==> src/rtl/srcx1_grp_pack.sv <==
// Packs GRP_N consecutive IQ samples into one wide word behind a first-word-fall-through
// FIFO, checking frame-head period and group alignment along the way.
module srcx1_grp_pack #(
    parameter int unsigned GRP_N      = 4,
    parameter int unsigned FRM_LEN    = 4915200,
    parameter int unsigned FIFO_DEPTH = 8
) (
    input  logic                  clk,
    input  logic                  asy_rst,
    input  logic                  i_en,
    input  logic                  i_fram_hd,
    input  logic                  i_ant8_sel,
    input  logic [31:0]           i_data_iq,
    input  logic                  i_grp_rdy,
    output logic                  o_grp_vld,
    output logic [32*GRP_N-1:0]   o_grp_data,
    output logic                  o_grp_first,
    input  logic                  i_err_clr,
    output logic                  o_err_align,
    output logic                  o_err_frm,
    output logic                  o_err_ovf,
    output logic [15:0]           o_frm_cnt,
    output logic [31:0]           o_grp_cnt
);
    localparam int unsigned DW = 32;
    localparam int unsigned WW = DW * GRP_N;
    localparam int unsigned LW = (GRP_N > 1) ? $clog2(GRP_N) : 1;
    localparam int unsigned PW = $clog2(FIFO_DEPTH);
    localparam int unsigned CW = PW + 1;
    localparam int unsigned TW = $clog2(FRM_LEN + 1);

    localparam logic [1:0] ST_IDLE    = 2'd0;
    localparam logic [1:0] ST_ALIGN   = 2'd1;
    localparam logic [1:0] ST_COLLECT = 2'd2;

    logic [1:0]    state_q,     state_d;
    logic [LW-1:0] lane_q,      lane_d;
    logic [WW-1:0] word_q,      word_d;
    logic          first_q,     first_d;
    logic [TW-1:0] timer_q,     timer_d;
    logic          armed_q,     armed_d;
    logic          err_align_q, err_align_d;
    logic          err_frm_q,   err_frm_d;
    logic          err_ovf_q,   err_ovf_d;
    logic [15:0]   frm_cnt_q,   frm_cnt_d;
    logic [31:0]   grp_cnt_q,   grp_cnt_d;
    logic [PW-1:0] wr_ptr_q,    wr_ptr_d;
    logic [PW-1:0] rd_ptr_q,    rd_ptr_d;
    logic [CW-1:0] cnt_q,       cnt_d;
    logic          vld_q,       vld_d;
    logic [WW:0]   mem_q [FIFO_DEPTH];

    logic          push_c, done_c, pop_c, full_c, wr_en_c;
    logic          set_align_c, set_frm_c, set_ovf_c;
    logic [WW:0]   push_word_c;

    // Group assembly FSM, frame timer, FIFO bookkeeping and sticky errors
    always_comb begin
        state_d     = state_q;
        lane_d      = lane_q;
        word_d      = word_q;
        first_d     = first_q;
        timer_d     = timer_q;
        armed_d     = armed_q;
        push_c      = 1'b0;
        done_c      = 1'b0;
        set_align_c = 1'b0;
        set_frm_c   = 1'b0;
        push_word_c = {first_q, word_q};
        push_word_c[(GRP_N-1)*DW +: DW] = i_data_iq;

        if (!i_en) begin
            state_d = ST_IDLE;
            lane_d  = '0;
            timer_d = '0;
            armed_d = 1'b0;
        end else begin
            if (i_fram_hd) begin
                timer_d   = '0;
                armed_d   = 1'b1;
                set_frm_c = armed_q && (timer_q != TW'(FRM_LEN - 1));
            end else if (timer_q != TW'(FRM_LEN)) begin
                timer_d = timer_q + TW'(1);
            end

            case (state_q)
                ST_IDLE: begin
                    if (i_fram_hd) begin
                        state_d = ST_ALIGN;
                        first_d = 1'b1;
                    end
                end
                ST_ALIGN, ST_COLLECT: begin
                    done_c = (state_q == ST_COLLECT) && (lane_q == LW'(GRP_N - 1))
                             && (!i_ant8_sel || i_fram_hd);
                    if (done_c) begin
                        push_c  = 1'b1;
                        first_d = 1'b0;
                        state_d = ST_ALIGN;
                        lane_d  = '0;
                    end
                    if (i_fram_hd) begin
                        first_d = 1'b1;
                        state_d = ST_ALIGN;
                        lane_d  = '0;
                    end
                    if (i_ant8_sel) begin
                        // a head in the same cycle legitimately realigns the group
                        set_align_c = (state_q == ST_COLLECT) && !i_fram_hd;
                        word_d[DW-1:0] = i_data_iq;
                        lane_d  = LW'(1);
                        state_d = ST_COLLECT;
                    end else if (!done_c && !i_fram_hd && state_q == ST_COLLECT) begin
                        for (int k = 0; k < int'(GRP_N); k++) begin
                            if (lane_q == LW'(k)) word_d[k*DW +: DW] = i_data_iq;
                        end
                        lane_d = lane_q + LW'(1);
                    end
                end
                default: state_d = ST_IDLE;
            endcase
        end

        pop_c     = vld_q && i_grp_rdy;
        full_c    = (cnt_q == CW'(FIFO_DEPTH));
        wr_en_c   = push_c && (!full_c || pop_c);
        set_ovf_c = push_c && full_c && !pop_c;
        wr_ptr_d  = wr_ptr_q + PW'(wr_en_c);
        rd_ptr_d  = rd_ptr_q + PW'(pop_c);
        cnt_d     = cnt_q + CW'(wr_en_c) - CW'(pop_c);
        vld_d     = (cnt_d != '0);

        frm_cnt_d   = frm_cnt_q + 16'(i_en && i_fram_hd);
        grp_cnt_d   = grp_cnt_q + 32'(wr_en_c);
        err_align_d = (err_align_q && !i_err_clr) || set_align_c;
        err_frm_d   = (err_frm_q   && !i_err_clr) || set_frm_c;
        err_ovf_d   = (err_ovf_q   && !i_err_clr) || set_ovf_c;
    end

    always_ff @(posedge clk or negedge asy_rst) begin
        if (!asy_rst) begin
            state_q     <= ST_IDLE;
            lane_q      <= '0;
            word_q      <= '0;
            first_q     <= 1'b0;
            timer_q     <= '0;
            armed_q     <= 1'b0;
            err_align_q <= 1'b0;
            err_frm_q   <= 1'b0;
            err_ovf_q   <= 1'b0;
            frm_cnt_q   <= '0;
            grp_cnt_q   <= '0;
            wr_ptr_q    <= '0;
            rd_ptr_q    <= '0;
            cnt_q       <= '0;
            vld_q       <= 1'b0;
        end else begin
            state_q     <= state_d;
            lane_q      <= lane_d;
            word_q      <= word_d;
            first_q     <= first_d;
            timer_q     <= timer_d;
            armed_q     <= armed_d;
            err_align_q <= err_align_d;
            err_frm_q   <= err_frm_d;
            err_ovf_q   <= err_ovf_d;
            frm_cnt_q   <= frm_cnt_d;
            grp_cnt_q   <= grp_cnt_d;
            wr_ptr_q    <= wr_ptr_d;
            rd_ptr_q    <= rd_ptr_d;
            cnt_q       <= cnt_d;
            vld_q       <= vld_d;
        end
    end

    // Storage is reset so the head entry reads as zero out of reset
    always_ff @(posedge clk or negedge asy_rst) begin
        if (!asy_rst) begin
            for (int i = 0; i < int'(FIFO_DEPTH); i++) mem_q[i] <= '0;
        end else if (wr_en_c) begin
            mem_q[wr_ptr_q] <= push_word_c;
        end
    end

    assign o_grp_vld   = vld_q;
    assign o_grp_data  = mem_q[rd_ptr_q][WW-1:0];
    assign o_grp_first = mem_q[rd_ptr_q][WW];
    assign o_err_align = err_align_q;
    assign o_err_frm   = err_frm_q;
    assign o_err_ovf   = err_ovf_q;
    assign o_frm_cnt   = frm_cnt_q;
    assign o_grp_cnt   = grp_cnt_q;

endmodule

==> config.mk <==
export PLATFORM = ihp-sg13g2
export DESIGN_NAME = srcx1_grp_pack
export DESIGN_NICKNAME = d
export VERILOG_FILES = /design/src/rtl/srcx1_grp_pack.sv
export SDC_FILE = /design/constraint.sdc
export NUM_CORES = 2
export LEC_CHECK = 0
export BUFFER_PORTS_ARGS = -buffer_cell sg13g2_buf_2
export CAP_MARGIN = 20
export CORE_UTILIZATION = 45
export DETAILED_ROUTE_END_ITERATION = 12
export HOLD_SLACK_MARGIN = 0.08
export SYNTH_ARGS = -nofsm -noshare
export SYNTH_HDL_FRONTEND = slang
export SYNTH_SLANG_ARGS = --single-unit
==> constraint.sdc <==
create_clock -name clk -period 3.65 [get_ports clk]
set_input_delay 0.1825 -clock clk [delete_from_list [all_inputs] [get_ports clk]]
set_output_delay 0.1825 -clock clk [all_outputs]
set_load 0.005 [all_outputs]
==> reports/results.tsv <==
metric	value	unit
WS Path Type	in2reg	
switching part of the total power	17.2	%
P_sw	0.00629	W
Clock transition at path regs	0.02	ns
IO Count	220	
most frequent cells in the layout	mux2_1, dfrbpq_1, buf_1	
Port Buf Inserts	219	
post-route worst setup slack	0.935	ns
WL final	187000	microns
total congestion overflow	0	
sequential share of power	50.5	%
setup_tns	0	ns
drt initial violations	1334	
Buf/Inv on CP	5	
Clk Latency, worst-skew pair	0.42	ns
Final setup violation count	0	
H-tree Lvls	5	
maximum vdd drop	4.83	mV
Leakage	7700	nW
Worst Skew	0.0111	ns
area grow syn2layout	12.2	%
cell accounting for the most synthesized area	dfrbpq_1	
Period minus WS final	2.72	ns
die span in x	508	microns
hold worst-path end	o_frm_cnt[15]	
placer's final routability congestion estimate	0.508	
Hold Crit Depth	1	
Yosys cell types	33	
initial antenna violation count	4	
R2R depth	8	
Routed Metal3 length	88600	microns
failing checks	max-fanout violations	
Worst Path Required	3.94	ns
RSZ-0062 raised after global routing	no	
via count	29982	
Cells after Synth	3456	
status	finished with violations	
Die Ht	508	microns
detail-routed via count per cell	7.18	
Finished Core Util	51.0	%
DRC	0	
post-CTS resize count	0	
Clk network pwr share	34.1	%
CTS Buffer Depth	4	
Mean Syn Cell Area	29.1	sq um
Worst Tran Pin Value	1.06	ns
well tap count	0	
Hold Path Origin	o_frm_cnt[15]	
Initial DRT Pass Iterations	5	
FF-to-FF setup slack	0.96	ns
wire length on Metal4	1270	microns
Tcrit/Tclk final	74.4	%
maxcap violations	0	
full die area	258000	sq um
Syn Nets	3495	
reg-to-reg endpoint	mem_q[84]	
clock net sink count	1219	
vias in the first global route	34501	
worst-path cell chain	dlygate4sd3_1 > buf_2 > buf_1 > nand2b_1 > nand3_1 > nor3_2 > nand4_1 > buf_2 > buf_1 > mux2_1	
FF+latch count, synth	1219	
Critical Path Start Type	primary input	
WP data arrival	3.00	ns
Crit Path Max Fanout	8	
Pint	0.0303	W
power density over cell area	325	nW/um^2
commonest non-fill, non-tap cell in the layout	mux2_1	
CTS root buf	buf_16	
synth warn	1	
CP Capture Type	register	
Max Fclk	368	MHz
net total in the final layout	4208	
largest net degree at the start of global routing	17	
final hold vios	0	
area of the core	221000	sq um
max_slew headroom	57.9	%
Metal2 WL	97600	microns
Overall Global Routing Usage	9.29	%
# rows	124	
area share of the largest cell type after synthesis	59.4	%
max-fanout violation count	1	
WL/cell	44.9	microns
logic gate share of total power	15.4	%
Slew Viols, Final	0	
setup bufs post-CTS	0	
ANT nets after route	0	
Slowest cell on crit path	nand4_1	
CP top delay family	simple AND/OR/NAND/NOR gates	
HP Class	reg2reg	
CTS tree	built	
Critical R2R Launch	state_q[0]	
hpwl dp	138000	microns
Initial Utilization	45.4	%
slowest stage delay, CP	0.80	ns
CTS buffer count	202	
synth top area cells	dfrbpq_1, mux2_1, mux4_1	
Post-Place Setup Slack	0.867	ns
first-pass GRT wire length	278000	microns
Netlist Area Pre-Place	101000	sq um
share of post-route cells with drive strength above 1	11.8	%
register area share after synthesis	59.4	%
# hold bufs at CTS	40	
==> sequential cells by signal, indices dropped and copies added (netlist names) <==
name,cells
rd_ptr_q,3
o_frm_cnt,16
state_q,2
o_err_frm,1
first_q,1
lane_q,2
o_grp_cnt,32
wr_ptr_q,3
o_grp_vld,1
cnt_q,4
armed_q,1
timer_q,23
word_q,96
o_err_ovf,1
mem_q,1032
o_err_align,1
==> worst max path at each step <==
stage               slack (ns)  startpoint  depth (start not counted)          to
finish                    0.93   i_fram_hd                         10  mem_q[779]
global route              0.78   lane_q[0]                          7  mem_q[779]
CTS                       0.98  state_q[0]                          8   mem_q[35]
detailed placement        0.87   i_fram_hd                          9  mem_q[791]
global placement          0.95   i_fram_hd                          9  mem_q[786]
floorplan                 2.21   lane_q[1]                         11  mem_q[612]
==> final cells by class <==
class	instances	area [sq um]
sequential	1219	59700
multi-input combinational	1814	35900
inverter	13	70.8
fill	11021	109000
antenna	1	5.44
timing repair buffer	919	7650
clock buffer	210	9530
==> power by group through the flow <==
stage | Combinational [W] | Sequential, W | Clock, W
2_1_floorplan | 0.00459 | 0.0186 | 0
3_3_place_gp | 0.00563 | 0.0187 | 0
3_5_place_dp | 0.00563 | 0.0187 | 0
4_1_cts | 0.00566 | 0.0185 | 0.0125
5_1_grt | 0.00586 | 0.0185 | 0.0130
6_report | 0.00562 | 0.0185 | 0.0125
==> Yosys cell counts, drive strengths merged <==
cell type	instances
mux2	1257
and4	7
and2	9
a21o	1
inv	13
nand2	34
nand3b	1
and3	9
xnor2	61
dfrbpq	1219
nor3	13
buf	410
nor4	15
nand3	32
or2	3
a22oi	6
nor2	36
or4	1
nor2b	6
o21ai	12
or3	1
nand2b	8
mux4	258
xor2	20
nand4	21
a21oi	3
==> logic make-up (layout without fill, tap and decap cells) <==
family          Yosys count  after routing  synth area share [%]
mux                    1515           1515                  32.5
flops                  1219           1219                  59.4
xor+xnor                 81             81                  1.17
other cells               0              1                     0
simple gates            196            196                  1.83
buf+inv                 423           1142                  4.93
compound gates           22             22                 0.213
==> layer usage <==
metal | up-vias | GRT usage [%] | share of wire [%]
Metal4 | 0 | 0.0192 | 0.68
Metal2 | 14554 | 21.6 | 52
Metal3 | 177 | 15.9 | 47
Metal1 | 15251 | - | -
Metal5 | - | 0 | 0
==> per-stage QoR <==
step / std cells / instance area, sq um / hold slack (ns) / power (W)
final: 4176 / 113000 / 0.279 / 0.0366
after global routing: 4175 / 113000 / 0.251 / 0.0374
after floorplan: 3456 / 101000 / 0.268 / 0.0232
after CTS: 4175 / 113000 / 0.246 / 0.0367
after global placement: 3925 / 103000 / 0.273 / 0.0243
after detailed placement: 3925 / 103000 / 0.273 / 0.0243
==> worst reg2reg max path: stages, from the launching register on <==
cell and delay (ns):
dfrbpq_1 0.24, nand2b_1 0.21, nor3_2 0.10, nand3_1 0.22, nor3_1 0.86, buf_4 0.37
buf_2 0.21, buf_1 0.17, mux2_1 0.19
(Power assumes the default switching activity.)
